**config.mk**
```make
export PLATFORM = ihp-sg13g2
export DESIGN_NAME = rr_requester_flat
export DESIGN_NICKNAME = d
export VERILOG_FILES = /design/src/rtl/rr_pkg.sv /design/src/rtl/rr_requester_if.sv /design/src/rtl/rr_req_fifo.sv /design/src/rtl/rr_requester.sv /design/src/flat_wrapper.sv
export SDC_FILE = /design/constraint.sdc
export NUM_CORES = 1
export LEC_CHECK = 0
export BUFFER_PORTS_ARGS = -buffer_cell sg13g2_buf_2
export CAP_MARGIN = 20
export CORE_MARGIN = 22
export CORE_UTILIZATION = 60
export DETAILED_ROUTE_END_ITERATION = 8
export PLACE_DENSITY = 0.84
export SLEW_MARGIN = 20
export SYNTH_ARGS = -nofsm -noshare
export SYNTH_HDL_FRONTEND = slang
export SYNTH_HIERARCHICAL = 1
export SYNTH_SLANG_ARGS = --single-unit
```
**constraint.sdc**
```tcl
create_clock -name clk -period 3.2 [get_ports clk]
set_clock_uncertainty 0.2 [all_clocks]
set_input_delay 0.48 -clock clk [delete_from_list [all_inputs] [get_ports clk]]
set_output_delay 0.48 -clock clk [all_outputs]
set_load 0.01 [all_outputs]
```
**src/rtl/rr_pkg.sv**
```systemverilog
// Shared definitions for the round-robin arbiter clients: client indexing,
// requester FSM states and the arbiter's one-hot grant encoding.
package rr_pkg;

    localparam int NUM_CLIENTS = 4;

    typedef logic [1:0] client_id_t;

    typedef enum logic [1:0] {
        S_IDLE = 2'd0,
        S_PEND = 2'd1,
        S_LAST = 2'd2
    } state_t;

    localparam logic [NUM_CLIENTS-1:0] GRANT_C0 = 4'b0001;
    localparam logic [NUM_CLIENTS-1:0] GRANT_C1 = 4'b0010;
    localparam logic [NUM_CLIENTS-1:0] GRANT_C2 = 4'b0100;
    localparam logic [NUM_CLIENTS-1:0] GRANT_C3 = 4'b1000;

    // With one word left the request has to fall as soon as the grant arrives.
    function automatic state_t state_of(input int unsigned count);
        if (count == 0)
            return S_IDLE;
        else if (count == 1)
            return S_LAST;
        else
            return S_PEND;
    endfunction

endpackage

```
**src/rtl/rr_requester_if.sv**
```systemverilog
// Producer, arbiter and output-bus signals of one round-robin client.
// The master modport is the requester, the slave modport its environment.
interface rr_requester_if #(
    parameter int DATA_W = 8
) ();
    import rr_pkg::*;

    logic              in_valid;
    logic              in_ready;
    logic [DATA_W-1:0] in_data;
    logic              req;
    logic              grant;
    logic              bus_valid;
    logic [DATA_W-1:0] bus_data;
    client_id_t        bus_id;

    modport master (
        input  in_valid, in_data, grant,
        output in_ready, req, bus_valid, bus_data, bus_id
    );

    modport slave (
        output in_valid, in_data, grant,
        input  in_ready, req, bus_valid, bus_data, bus_id
    );

endinterface

```
**src/rtl/rr_req_fifo.sv**
```systemverilog
// DEPTH-entry word buffer for the requester; pointers wrap naturally because
// DEPTH is a power of two. Callers never push when full or pop when empty.
module rr_req_fifo #(
    parameter int DATA_W = 8,
    parameter int DEPTH  = 4,
    localparam int PTR_W = $clog2(DEPTH),
    localparam int CNT_W = PTR_W + 1
) (
    input  logic              clk,
    input  logic              rst,
    input  logic              push,
    input  logic              pop,
    input  logic [DATA_W-1:0] wr_data,
    output logic [DATA_W-1:0] rd_data,
    output logic [CNT_W-1:0]  count
);

    logic [DATA_W-1:0] mem [DEPTH];
    logic [PTR_W-1:0]  wr_ptr;
    logic [PTR_W-1:0]  rd_ptr;

    always_ff @(posedge clk) begin
        if (push)
            mem[wr_ptr] <= wr_data;
    end

    always_ff @(posedge clk or negedge rst) begin
        if (!rst) begin
            wr_ptr <= '0;
            rd_ptr <= '0;
            count  <= '0;
        end else begin
            if (push)
                wr_ptr <= wr_ptr + PTR_W'(1);
            if (pop)
                rd_ptr <= rd_ptr + PTR_W'(1);
            case ({push, pop})
                2'b10:   count <= count + CNT_W'(1);
                2'b01:   count <= count - CNT_W'(1);
                default: count <= count;
            endcase
        end
    end

    assign rd_data = mem[rd_ptr];

endmodule

```
**src/rtl/rr_requester.sv**
```systemverilog
// Round-robin arbiter client: queues words, requests while any are pending and
// issues one word per granted cycle. RR_REQUESTER_STATS_EN adds grant counters.
module rr_requester
    import rr_pkg::*;
#(
    parameter int DATA_W    = 8,
    parameter int DEPTH     = 4,
    parameter int CLIENT_ID = 0
) (
    input  logic           clk,
    input  logic           rst,
    rr_requester_if.master link
`ifdef RR_REQUESTER_STATS_EN
    ,
    output logic [15:0]    grant_cnt,
    output logic [7:0]     spurious_cnt
`endif
);

    localparam int CNT_W = $clog2(DEPTH) + 1;

    logic              push;
    logic              pop;
    logic [CNT_W-1:0]  count;
    logic [CNT_W-1:0]  count_next;
    logic [DATA_W-1:0] head;
    state_t            state_q;
    state_t            state_d;

    rr_req_fifo #(
        .DATA_W (DATA_W),
        .DEPTH  (DEPTH)
    ) u_fifo (
        .clk     (clk),
        .rst     (rst),
        .push    (push),
        .pop     (pop),
        .wr_data (link.in_data),
        .rd_data (head),
        .count   (count)
    );

    // A full FIFO refuses input even when the head is leaving this cycle.
    assign link.in_ready = (count < CNT_W'(DEPTH));
    assign push          = link.in_valid & link.in_ready;
    assign pop           = link.grant & (count != '0);

    always_comb begin
        count_next = count;
        case ({push, pop})
            2'b10:   count_next = count + CNT_W'(1);
            2'b01:   count_next = count - CNT_W'(1);
            default: count_next = count;
        endcase
    end

    always_ff @(posedge clk or negedge rst) begin
        if (!rst)
            state_q <= S_IDLE;
        else
            state_q <= state_d;
    end

    always_comb begin
        state_d  = state_of(32'(count_next));
        link.req = 1'b0;
        case (state_q)
            S_PEND:  link.req = 1'b1;
            S_LAST:  link.req = ~link.grant;
            default: link.req = 1'b0;
        endcase
    end

    always_ff @(posedge clk or negedge rst) begin
        if (!rst) begin
            link.bus_valid <= 1'b0;
            link.bus_data  <= '0;
            link.bus_id    <= '0;
        end else begin
            link.bus_valid <= pop;
            if (pop) begin
                link.bus_data <= head;
                link.bus_id   <= client_id_t'(CLIENT_ID);
            end
        end
    end

`ifdef RR_REQUESTER_STATS_EN
    always_ff @(posedge clk or negedge rst) begin
        if (!rst) begin
            grant_cnt    <= '0;
            spurious_cnt <= '0;
        end else begin
            if (pop)
                grant_cnt <= grant_cnt + 16'd1;
            if (link.grant && (count == '0) && (spurious_cnt != 8'hFF))
                spurious_cnt <= spurious_cnt + 8'd1;
        end
    end
`endif

endmodule

```
**src/flat_wrapper.sv**
```systemverilog
// flat-port wrapper written by rule: the top's interface ports become plain ports
module rr_requester_flat import rr_pkg::*;
#(
    parameter int DATA_W    = 8,
    parameter int DEPTH     = 4,
    parameter int CLIENT_ID = 0
)
  (clk, rst, link_in_valid, link_in_data, link_grant, link_in_ready, link_req, link_bus_valid, link_bus_data, link_bus_id);
  rr_requester_if #(.DATA_W(DATA_W)) link_i ();
  input  logic clk;
  input  logic rst;
  input wire logic [$bits(link_i.in_valid)-1:0] link_in_valid;
  input wire logic [$bits(link_i.in_data)-1:0] link_in_data;
  input wire logic [$bits(link_i.grant)-1:0] link_grant;
  output wire logic [$bits(link_i.in_ready)-1:0] link_in_ready;
  output wire logic [$bits(link_i.req)-1:0] link_req;
  output wire logic [$bits(link_i.bus_valid)-1:0] link_bus_valid;
  output wire logic [$bits(link_i.bus_data)-1:0] link_bus_data;
  output wire logic [$bits(link_i.bus_id)-1:0] link_bus_id;
  assign link_i.in_valid = link_in_valid;
  assign link_i.in_data = link_in_data;
  assign link_i.grant = link_grant;
  assign link_in_ready = link_i.in_ready;
  assign link_req = link_i.req;
  assign link_bus_valid = link_i.bus_valid;
  assign link_bus_data = link_i.bus_data;
  assign link_bus_id = link_i.bus_id;
  rr_requester #(.DATA_W(DATA_W), .DEPTH(DEPTH), .CLIENT_ID(CLIENT_ID)) u_core (.clk(clk), .rst(rst), .link(link_i));
endmodule
```
==> reports/qor.txt, run 1 <==
CTS Hold Bufs -> 0
CTS clock-pin slew for the worst setup and hold paths -> 50 ps
Leading area contributor after synthesis -> dfrbpq_1
Seq/Total Area, Yosys -> 0.613
Die Height -> 126 um
Vias -> 1214
Final setup viols -> 0
Skew-Pair Late Insertion Delay -> 230 ps
Final worst slack -> 1420 ps
Reg-to-reg endpoint -> u_core/u_fifo/mem[3][5]
Flops & latches, synth -> 50
Pwr Density -> 491 nW/um^2
Largest net degree at the start of global routing -> 9
Area of the core -> 6440 um^2
Hold crit path type -> flop to flop
Worst hold stages -> 1
R2R setup slack -> 1540 ps
Initial detailed-routing violation count -> 41
Post-route insts no fill -> 214
DP Worst Slack -> 1160 ps
Detailed Routing Iterations Pass 1 -> 4
Initial antenna violation count -> 0
Initial core utilization -> 0.620
Setup tns final -> 0 ps
Final WL -> 5610 um
FILL cells -> 285
Total power -> 2.24 mW
Post-synthesis instance area -> 4000 um^2
Register Area -> 2450 um^2
Worst Reg-to-Reg Cells -> 3
Hold path start -> u_core/u_fifo/mem[1][6]
Period utilisation layout -> 0.557
Root Driver -> buf_4
Core Util, Final -> 0.709
Grt ovf -> 0
GP Congestion -> 0.501
Pins over their slew limit -> 0
Crit path required time -> 3110 ps
TritonCTS Buffers -> 9
First-pass GRT wire length -> 8910 um
Critical Path Source Type -> input port
I/O pin total -> 25
Area added between synthesis and finish -> 14.3%
Setup bufs post-CTS -> 0
Min Tclk post-route -> 1780 ps
Slew margin rel. -> 0.770
Worst vdd ir -> 3.51 mV
Fraction of layout cells with a size suffix above 1 -> 0.173
CTS tree -> done
Status -> finished clean
Post-Synthesis Cells -> 146
Final #Nets -> 222
Routed Antenna Nets -> 0
Post-CTS sizing -> 0
Hold Violations, Final -> 0
Crit path capture type -> flop
Syn_area_per_cell -> 27.4 um^2
H-tree depth -> 3
Worst Max-Slew Pin Slew -> 577 ps
CP Data Arrival Time -> 1690 ps
Ant diodes -> 0
Fmax -> 561 MHz
Vias per inst -> 5.67
Bufs on Longest Clock Path -> 2
Leak pwr -> 145 nW
Post-synthesis cell type count -> 26
Pins over their fanout limit -> 0
Area of the multi-input gates -> 1440 um^2
Vias in the first global route -> 1362
Final HPWL DP -> 4170 um
CTS sink count -> 50
# DRC -> 0
Placed cells -> 199
GRT Resource Usage Total -> 0.0528
Hold Path Sink -> u_core/u_fifo/mem[1][6]
WL/cell -> 26.2 um
Critical path class -> input port to flop
Die W -> 126 um
Syn. warnings -> 5
Die area -> 15800 um^2
Ranking of synthesized cells by area -> dfrbpq_1 61%, mux2_1 20%, mux4_1 7.6%
Max cap viols -> 0
Largest driver fanout on the critical path -> 8
RR Startpoint -> u_core/u_fifo/count[2]
FP Rows -> 21
RSZ-0062 raised after global routing -> false
Tap cell count -> 0
Post-synth top area share -> 0.613
PortBufs -> 22
-- logic make-up after synthesis --
group,share of synthesized area
AO/OA/AOI/OAI,0.00953
XOR/XNOR,0.0254
buffers and inverters,0.0227
multiplexers,0.272
AND/OR/NAND/NOR,0.0540
other,0.00363
flip-flops,0.613
-- where the power goes --
group,switching (mW),internal [mW]
Sequential,0.128,1.27
Combinational,0.200,0.394
Clock,0.133,0.109
Total,0.462,1.78
-- layer usage --
| metal | part of all wire | wire (um) | track usage | vias up |
|---|---|---|---|---|
| Metal5 | 0 | 0 | 0 | - |
| Metal4 | 0.014 | 80 | 0 | 0 |
| Metal3 | 0.40 | 2260 | 0.0784 | 14 |
| Metal2 | 0.58 | 3280 | 0.141 | 536 |
| Metal1 | - | - | - | 664 |
-- stage by stage --
step,hold slack (ps),area [um^2]
after floorplan,87.1,4230
after global placement,103,4400
after detailed placement,109,4400
after CTS,124,4570
after global routing,132,4570
final,120,4570
-- critical path, stage by stage --
cell and delay (ps):
buf_2 70, nor2b_1 300, nand3_1 590, mux2_1 250
-- flip-flops by register name (all words and copies together) (netlist names) --
name and count:
u_core/u_fifo/mem 32, u_core/link.bus_data 8, u_core/u_fifo/count 3, u_core/state_q 2
u_core/u_fifo/rd_ptr 2, u_core/u_fifo/wr_ptr 2, u_core/link.bus_valid 1
-- layout by cell type, fill, tap and decap left out, types with 2 or more instances in the layout --
cell type / n
nor2_1: 4
nor3_2: 2
dfrbpq_1: 50
nand2b_1: 3
xnor2_1: 4
mux2_1: 43
buf_1: 6
nor2b_1: 5
tielo: 2
tiehi: 32
nand2_1: 2
inv_1: 8
a21oi_1: 2
mux4_1: 8
buf_2: 22
buf_4: 9
xor2_1: 3
-- cell usage after synthesis, drive strengths merged --
| cell type | instances |
|---|---|
| a22oi | 1 |
| nand3b | 1 |
| nand2 | 2 |
| nor2b | 5 |
| nor2 | 5 |
| mux2 | 43 |
| tielo | 1 |
| tiehi | 1 |
| mux4 | 8 |
| or2 | 1 |
| nand2b | 4 |
| nand3 | 1 |
| xor2 | 3 |
| o21ai | 1 |
| xnor2 | 4 |
| dfrbpq | 50 |
| nor3 | 2 |
| inv | 3 |
| buf | 7 |
| and2 | 1 |
| a21oi | 2 |
-- worst max path at each step --
stage / to / from / cells after the start / slack [ps]
after floorplan: u_core/u_fifo/mem[1][0] / link_in_valid / 4 / 1620
after global placement: u_core/u_fifo/mem[3][5] / link_in_valid / 4 / 1210
after detailed placement: u_core/u_fifo/mem[3][5] / link_in_valid / 4 / 1160
after CTS: u_core/u_fifo/mem[3][5] / link_in_valid / 4 / 1400
after global routing: u_core/u_fifo/mem[3][0] / link_in_valid / 4 / 1320
final: u_core/u_fifo/mem[3][5] / link_in_valid / 4 / 1420
-- final cells by class --
type,count,area share
sequential,50,0.537
multi-input combinational,84,0.316
tie,34,0.0541
timing repair buffer,28,0.0533
clock buffer,9,0.0286
clock inverter,6,0.00715
inverter,3,0.00477
No activity file was read; power rests on OpenSTA's default activity.
==> run 2, diff against run 1 <==
--- a/config.mk
+++ b/config.mk
@@ -8,9 +8,9 @@
 export BUFFER_PORTS_ARGS = -buffer_cell sg13g2_buf_2
 export CAP_MARGIN = 20
 export CORE_MARGIN = 22
-export CORE_UTILIZATION = 60
+export CORE_UTILIZATION = 57
 export DETAILED_ROUTE_END_ITERATION = 8
-export PLACE_DENSITY = 0.84
+export PLACE_DENSITY = 0.81
 export SLEW_MARGIN = 20
 export SYNTH_ARGS = -nofsm -noshare
 export SYNTH_HDL_FRONTEND = slang
==> constraint.sdc (replaced) <==
create_clock -name clk -period 1.7 [get_ports clk]
set_clock_uncertainty 0.2 [all_clocks]
set_input_delay 0.255 -clock clk [delete_from_list [all_inputs] [get_ports clk]]
set_output_delay 0.255 -clock clk [all_outputs]
set_load 0.01 [all_outputs]
==> reports/qor.txt, run 2 (same netlist as run 1, synthesis figures left out) <==
Critical path class -> flop to flop
CTS clock-pin slew for the worst setup and hold paths -> 50 ps (about the same)
H-tree depth -> 3 (unchanged)
R2R setup slack -> 270 ps (-1270 ps)
Most common cell after layout, fill and taps aside -> dfrbpq_1
Slew margin rel. -> 0.886 (+0.117)
CTS Hold Bufs -> 0 (unchanged)
Ant diodes -> 0 (unchanged)
Detailed Routing Iterations Pass 1 -> 4 (unchanged)
Root Driver -> buf_4
Largest net degree at the start of global routing -> 9 (unchanged)
Vias in the first global route -> 1412 (+3.7%)
Worst hold stages -> 2 (+1)
Most frequent cells in the layout -> 50 x dfrbpq_1, 43 x mux2_1, 32 x tiehi
# DRC -> 0 (unchanged)
Reg-to-reg endpoint -> u_core/u_fifo/mem[1][0]
Vias per inst -> 5.68 (+0.18%)
Skew-Pair Late Insertion Delay -> 230 ps (about the same)
Max reg flops -> 32 (unchanged)
Final WL -> 5720 um (+1.8%)
Final setup viols -> 0 (unchanged)
Worst Reg-to-Reg Cells -> 4 (+1)
Hold Path Sink -> u_core/u_fifo/mem[1][2]
Pwr Density -> 915 nW/um^2 (+86%)
Total power -> 4.23 mW (+89%)
Initial antenna violation count -> 0 (unchanged)
WL/cell -> 25.9 um (-1.4%)
Post-CTS sizing -> 0 (unchanged)
Pins over their slew limit -> 0 (unchanged)
Area of the core -> 6630 um^2 (+3.0%)
Die W -> 128 um (+1.7%)
Bufs on Longest Clock Path -> 2 (unchanged)
Final HPWL DP -> 4330 um (+3.6%)
GP Congestion -> 0.474 (-5.4%)
Fraction of layout cells with a size suffix above 1 -> 0.172 (-0.000951)
Final #Nets -> 229 (+3.2%)
Die Height -> 128 um (+1.7%)
Setup tns final -> 0 ps (unchanged)
Reg with most FFs -> u_core/u_fifo/mem
Vias -> 1256 (+3.5%)
PortBufs -> 22 (unchanged)
Period utilisation layout -> 0.841
GRT Resource Usage Total -> 0.0529 (+0.0000661)
CTS sink count -> 50 (unchanged)
Max cap viols -> 0 (unchanged)
Pins over their fanout limit -> 0 (unchanged)
Min Tclk post-route -> 1430 ps
Area added between synthesis and finish -> 15.7%
Buf/Inv on CP -> 0 (-1)
First-pass GRT wire length -> 9120 um (+2.3%)
Hold path start -> link_in_data[2]
RR Startpoint -> u_core/u_fifo/count[2]
Setup bufs post-CTS -> 0 (unchanged)
Status -> finished clean
Initial core utilization -> 0.603 (-0.0178)
Fmax -> 700 MHz
CP Launch Point -> u_core/u_fifo/count[2]
Biggest regs -> u_core/u_fifo/mem (32), u_core/link.bus_data (8), u_core/u_fifo/count (3)
CP max stage delay -> 270 ps (-320 ps)
Die area -> 16300 um^2 (+3.4%)
Leak pwr -> 153 nW (+5.6%)
Critical Path Source Type -> flop
CTS tree -> done
Cell family with most CP delay -> simple AND/OR/NAND/NOR gates
Crit path required time -> 1610 ps (-1500 ps)
Worst vdd ir -> 5.09 mV (+45%)
CP Data Arrival Time -> 1340 ps (-350 ps)
I/O pin total -> 25 (unchanged)
FP Rows -> 21 (unchanged)
Crit path capture type -> flop
Grt ovf -> 0 (unchanged)
Core Util, Final -> 0.697 (-0.0116)
Hold crit path type -> input port to flop
Crit-path cells -> nor2b_1 > nand2_1 > nor2_2 > mux2_1
Slowest-stage cell, CP -> nor2_2
Largest driver fanout on the critical path -> 8 (unchanged)
TritonCTS Buffers -> 9 (unchanged)
Worst Max-Slew Pin Slew -> 285 ps (-292 ps)
Initial detailed-routing violation count -> 42 (+2.4%)
Tap cell count -> 0 (unchanged)
Routed Antenna Nets -> 0 (unchanged)
RSZ-0062 raised after global routing -> false
Hold Violations, Final -> 0 (unchanged)
[run 2: cell count changes in the layout (fill, tap and decap cells not counted)]
cell and change:
buf_1 +6, buf_4 +1
[run 2: cell type report]
| cell class | count | area, um^2 |
|---|---|---|
| Fill cell | 291 | 2010 |
| Clock buffer | 9 | 131 |
| Timing Repair Buffer | 35 | 301 |
| Multi-Input combinational cell | 84 | 1440 |
| Sequential cell | 50 | 2450 |
| Tie cell | 34 | 247 |
| Inverter | 3 | 21.8 |
| Clock inverter | 6 | 32.7 |
[run 2: report_power, final]
part	switching, mW	internal (mW)	total [mW]
logic	0.374	0.753	1.13
clock network	0.246	0.206	0.452
registers	0.250	2.40	2.65
[run 2: layer usage]
layer	up-vias	track usage	part of all wire	wire length (um)
Metal5	-	0	0	0
Metal4	0	0	0.0037	21
Metal3	8	0.0828	0.44	2490
Metal2	569	0.135	0.56	3200
Metal1	679	-	-	-
[run 2: stage by stage]
step	area [um^2]	setup slack (ps)	cells	hold WS [ps]
after floorplan	4230	347	178	87.1
after detailed placement	4460	138	206	110
after CTS	4620	262	221	29.5
after global placement	4460	191	206	103
final	4620	271	221	39.7
after global routing	4620	202	221	14.3
[run 2: worst max path at each step]
| stage | to | depth (start not counted) |
|---|---|---|
| after floorplan | u_core/u_fifo/mem[1][0] | 4 |
| after global placement | u_core/u_fifo/mem[1][1] | 5 |
| after detailed placement | u_core/u_fifo/mem[1][7] | 5 |
| after CTS | u_core/u_fifo/mem[1][0] | 4 |
| after global routing | u_core/u_fifo/mem[1][0] | 4 |
| final | u_core/u_fifo/mem[1][0] | 4 |
==> run 3, diff against run 2 <==
--- a/config.mk
+++ b/config.mk
@@ -5,12 +5,13 @@
 export SDC_FILE = /design/constraint.sdc
 export NUM_CORES = 1
 export LEC_CHECK = 0
+export ABC_AREA = 1
 export BUFFER_PORTS_ARGS = -buffer_cell sg13g2_buf_2
 export CAP_MARGIN = 20
 export CORE_MARGIN = 22
-export CORE_UTILIZATION = 57
+export CORE_UTILIZATION = 52
 export DETAILED_ROUTE_END_ITERATION = 8
-export PLACE_DENSITY = 0.81
+export PLACE_DENSITY = 0.77
 export SLEW_MARGIN = 20
 export SYNTH_ARGS = -nofsm -noshare
 export SYNTH_HDL_FRONTEND = slang
==> constraint.sdc (replaced) <==
create_clock -name clk -period 1.24 [get_ports clk]
set_clock_uncertainty 0.2 [all_clocks]
set_input_delay 0.186 -clock clk [delete_from_list [all_inputs] [get_ports clk]]
set_output_delay 0.186 -clock clk [all_outputs]
set_load 0.01 [all_outputs]
==> reports/qor.txt, run 3 <==
# DRC -> 0 (unchanged)
Vias in the first global route -> 1754 (+24%)
Worst hold stages -> 3 (+1)
Hold Violations, Final -> 0 (unchanged)
Min Tclk post-route -> 1150 ps (-279 ps)
Most frequent cells in the layout -> 62 x nand2_1, 50 x dfrbpq_1, 32 x o21ai_1, 32 x tiehi, 27 x buf_2
RR Startpoint -> u_core/u_fifo/count[2]
Hold crit path type -> input port to flop
WL/cell -> 19.9 um (-23%)
Cell family with most CP delay -> buffers and inverters
Post-synth top area share -> 0.578 (-0.0354)
Initial antenna violation count -> 0 (unchanged)
Slowest-stage cell, CP -> dfrbpq_1
I/O pin total -> 25 (unchanged)
Die W -> 134 um (+5.2%)
Final WL -> 6690 um (+17%)
Worst Max-Slew Pin Slew -> 190 ps (-94.4 ps)
GP Congestion -> 0.475 (+0.17%)
Grt ovf -> 0 (unchanged)
FP Rows -> 23 (+9.5%)
Crit-path cells -> inv_1 > nand2_1 > inv_2 > nand3_1 > buf_2 > o21ai_1
Slew margin rel. -> 0.924 (+0.0377)
Final Instance Area -> 5020 um^2 (+8.6%)
Biggest regs -> u_core/u_fifo/mem (32), u_core/link.bus_data (8), u_core/u_fifo/count (3)
Vias -> 1774 (+41%)
Syn_area_per_cell -> 17.3 um^2 (-37%)
Worst vdd ir -> 10.1 mV (+99%)
Die Height -> 134 um (+5.2%)
PortBufs -> 22 (unchanged)
Placed Area -> 4700 um^2 (+5.4%)
FILL cells -> 396 (+36%)
Primary FF master, synth -> dfrbpq_1
CTS tree -> done
TritonCTS Buffers -> 9 (unchanged)
Leak pwr -> 200 nW (+31%)
Pwr Density -> 1140 nW/um^2 (+25%)
Pins over their fanout limit -> 0 (unchanged)
GR Util Metal3 -> 0.0839 (+0.00113)
Setup tns final -> 0 ps (unchanged)
Final HPWL DP -> 5250 um (+21%)
Initial detailed-routing violation count -> 92 (+120%)
Buf/Inv on CP -> 3 (+3)
Reg with most FFs -> u_core/u_fifo/mem
Root Driver -> buf_4
Fmax -> 869 MHz (+24%)
Largest driver fanout on the critical path -> 8 (unchanged)
CP Launch Point -> u_core/u_fifo/count[2]
H-tree depth -> 3 (unchanged)
Leading area contributor after synthesis -> dfrbpq_1
Post-synth top cells -> 62 x nand2_1, 50 x dfrbpq_1, 32 x o21ai_1
Ant diodes -> 0 (unchanged)
Worst Reg-to-Reg Cells -> 6 (+2)
Most common cell in the netlist -> nand2_1
Routed Antenna Nets -> 0 (unchanged)
Detailed Routing Iterations Pass 1 -> 4 (unchanged)
Tap cell count -> 0 (unchanged)
Period utilisation layout -> 0.928 (+0.0871)
Vias per inst -> 5.26 (-7.4%)
Max reg flops -> 32 (unchanged)
Largest net degree at the start of global routing -> 9 (unchanged)
Hold path start -> link_in_data[0]
Ranking of synthesized cells by area -> dfrbpq_1 58%, nand2_1 11%, o21ai_1 6.8%
Pins over their slew limit -> 0 (unchanged)
CTS sink count -> 50 (unchanged)
Flops & latches, synth -> 50 (unchanged)
Bufs on Longest Clock Path -> 2 (unchanged)
Crit path required time -> 1140 ps (-470 ps)
Skew-Pair Late Insertion Delay -> 230 ps (about the same)
Grt peak-use layer -> Metal2
Metal2 usage -> 0.138 (+0.00317)
Crit path capture type -> flop
Area of the core -> 7800 um^2 (+18%)
CTS clock-pin slew for the worst setup and hold paths -> 50 ps (about the same)
Metal4 Use GR -> 0 (unchanged)
Critical path class -> flop to flop
RSZ-0062 raised after global routing -> false
Post-synthesis cell type count -> 23 (-12%)
Initial core utilization -> 0.543 (-0.0593)
Seq/Total Area, Yosys -> 0.578 (-0.0354)
Area added between synthesis and finish -> 18.4%
Final setup viols -> 0 (unchanged)
First-pass GRT wire length -> 10600 um (+16%)
CP Data Arrival Time -> 1050 ps (-290 ps)
GRT Resource Usage Total -> 0.0539 (+0.000997)
CP Depth -> 6 (+2)
Status -> finished clean
Final #Nets -> 345 (+51%)
Max cap viols -> 0 (unchanged)
Most common cell after layout, fill and taps aside -> nand2_1
Syn. warnings -> 5 (unchanged)
Critical Path Source Type -> flop
Die area -> 18000 um^2 (+11%)
CP max stage delay -> 200 ps (-70 ps)
Post-synthesis instance area -> 4240 um^2 (+6.1%)
Post-Synthesis Cells -> 245 (+68%)
Fraction of layout cells with a size suffix above 1 -> 0.184 (+0.0120)
[run 3: changes by cell type in the layout (fill, tap and decap cells not counted), sizes merged, moves of 3 or more]
cell / delta
a22oi: +7
nand3: +5
a21oi: +18
o21ai: +31
nand2: +66
dlygate4sd3: +7
mux4: -8
inv: +19
nor2b: -3
buf: +16
mux2: -35
[run 3: where the power goes]
group / internal [mW] / switching [mW]
Sequential: 3.20 / 0.269
Combinational: 0.757 / 0.879
Clock: 0.282 / 0.338
[run 3: final timing paths]
check | endpoint | slack, ps
max | u_core/u_fifo/mem[1][3] | 90
min | u_core/u_fifo/mem[1][0] | 20
max reg2reg | u_core/u_fifo/mem[1][3] | 90
min reg2reg | u_core/u_fifo/mem[2][0] | 90
max in group asynchronous | u_core/u_fifo/count[0] | 240
min in group asynchronous | u_core/link.bus_data[7] | 340
[run 3: cells by family after synthesis]
group / synth area share
AOI/OAI and AO/OA: 0.132
xor gates and xnor gates: 0.0205
buffers and inverters: 0.0732
DFF: 0.578
muxes: 0.0377
other: 0.00342
and+or+nand+nor: 0.156
[run 3: per-layer routing]
layer   vias to the layer above  wire length (um)  share of wire
Metal4                        0               149          0.022
Metal2                      751              3600           0.54
Metal1                      988                 -              -
Metal5                        -                 0              0
Metal3                       35              2950           0.44
[run 3: repair_timing]
item                       4_1_cts  5_1_grt
pin swaps                        0        2
setup buffers                    0        3
gates resized for setup          1        7
setup endpoints to repair        4       16
hold buffers                     7        0
hold endpoints to repair        20        0
[run 3: layout make-up]
type / count / area [um^2] / share of cell area
Clock buffer: 9 / 131 / 0.0260
Inverter: 22 / 132 / 0.0264
Tie cell: 34 / 247 / 0.0492
Sequential cell: 50 / 2450 / 0.488
Multi-Input combinational cell: 158 / 1470 / 0.292
Clock inverter: 6 / 32.7 / 0.00651
Timing Repair Buffer: 58 / 562 / 0.112
[run 3: tightest hold or removal path, cell delays in order]
cell and delay (ps):
buf_2 60, inv_1 90, o21ai_1 80
[run 3: stage by stage]
stage | utilization | setup slack [ps] | hold WS [ps] | power, mW | instances
detailed placement | 0.602 | 5.24 | 81.2 | 5.12 | 312
finish | 0.643 | 89.3 | 17.4 | 5.73 | 337
CTS | 0.638 | 30.9 | 7.30 | 5.76 | 334
global placement | 0.601 | 46.3 | 77.2 | 5.03 | 311
floorplan | - | 62.2 | 66.9 | 4.63 | 277
global route | 0.643 | 3.00 | 10.5 | 6.07 | 337
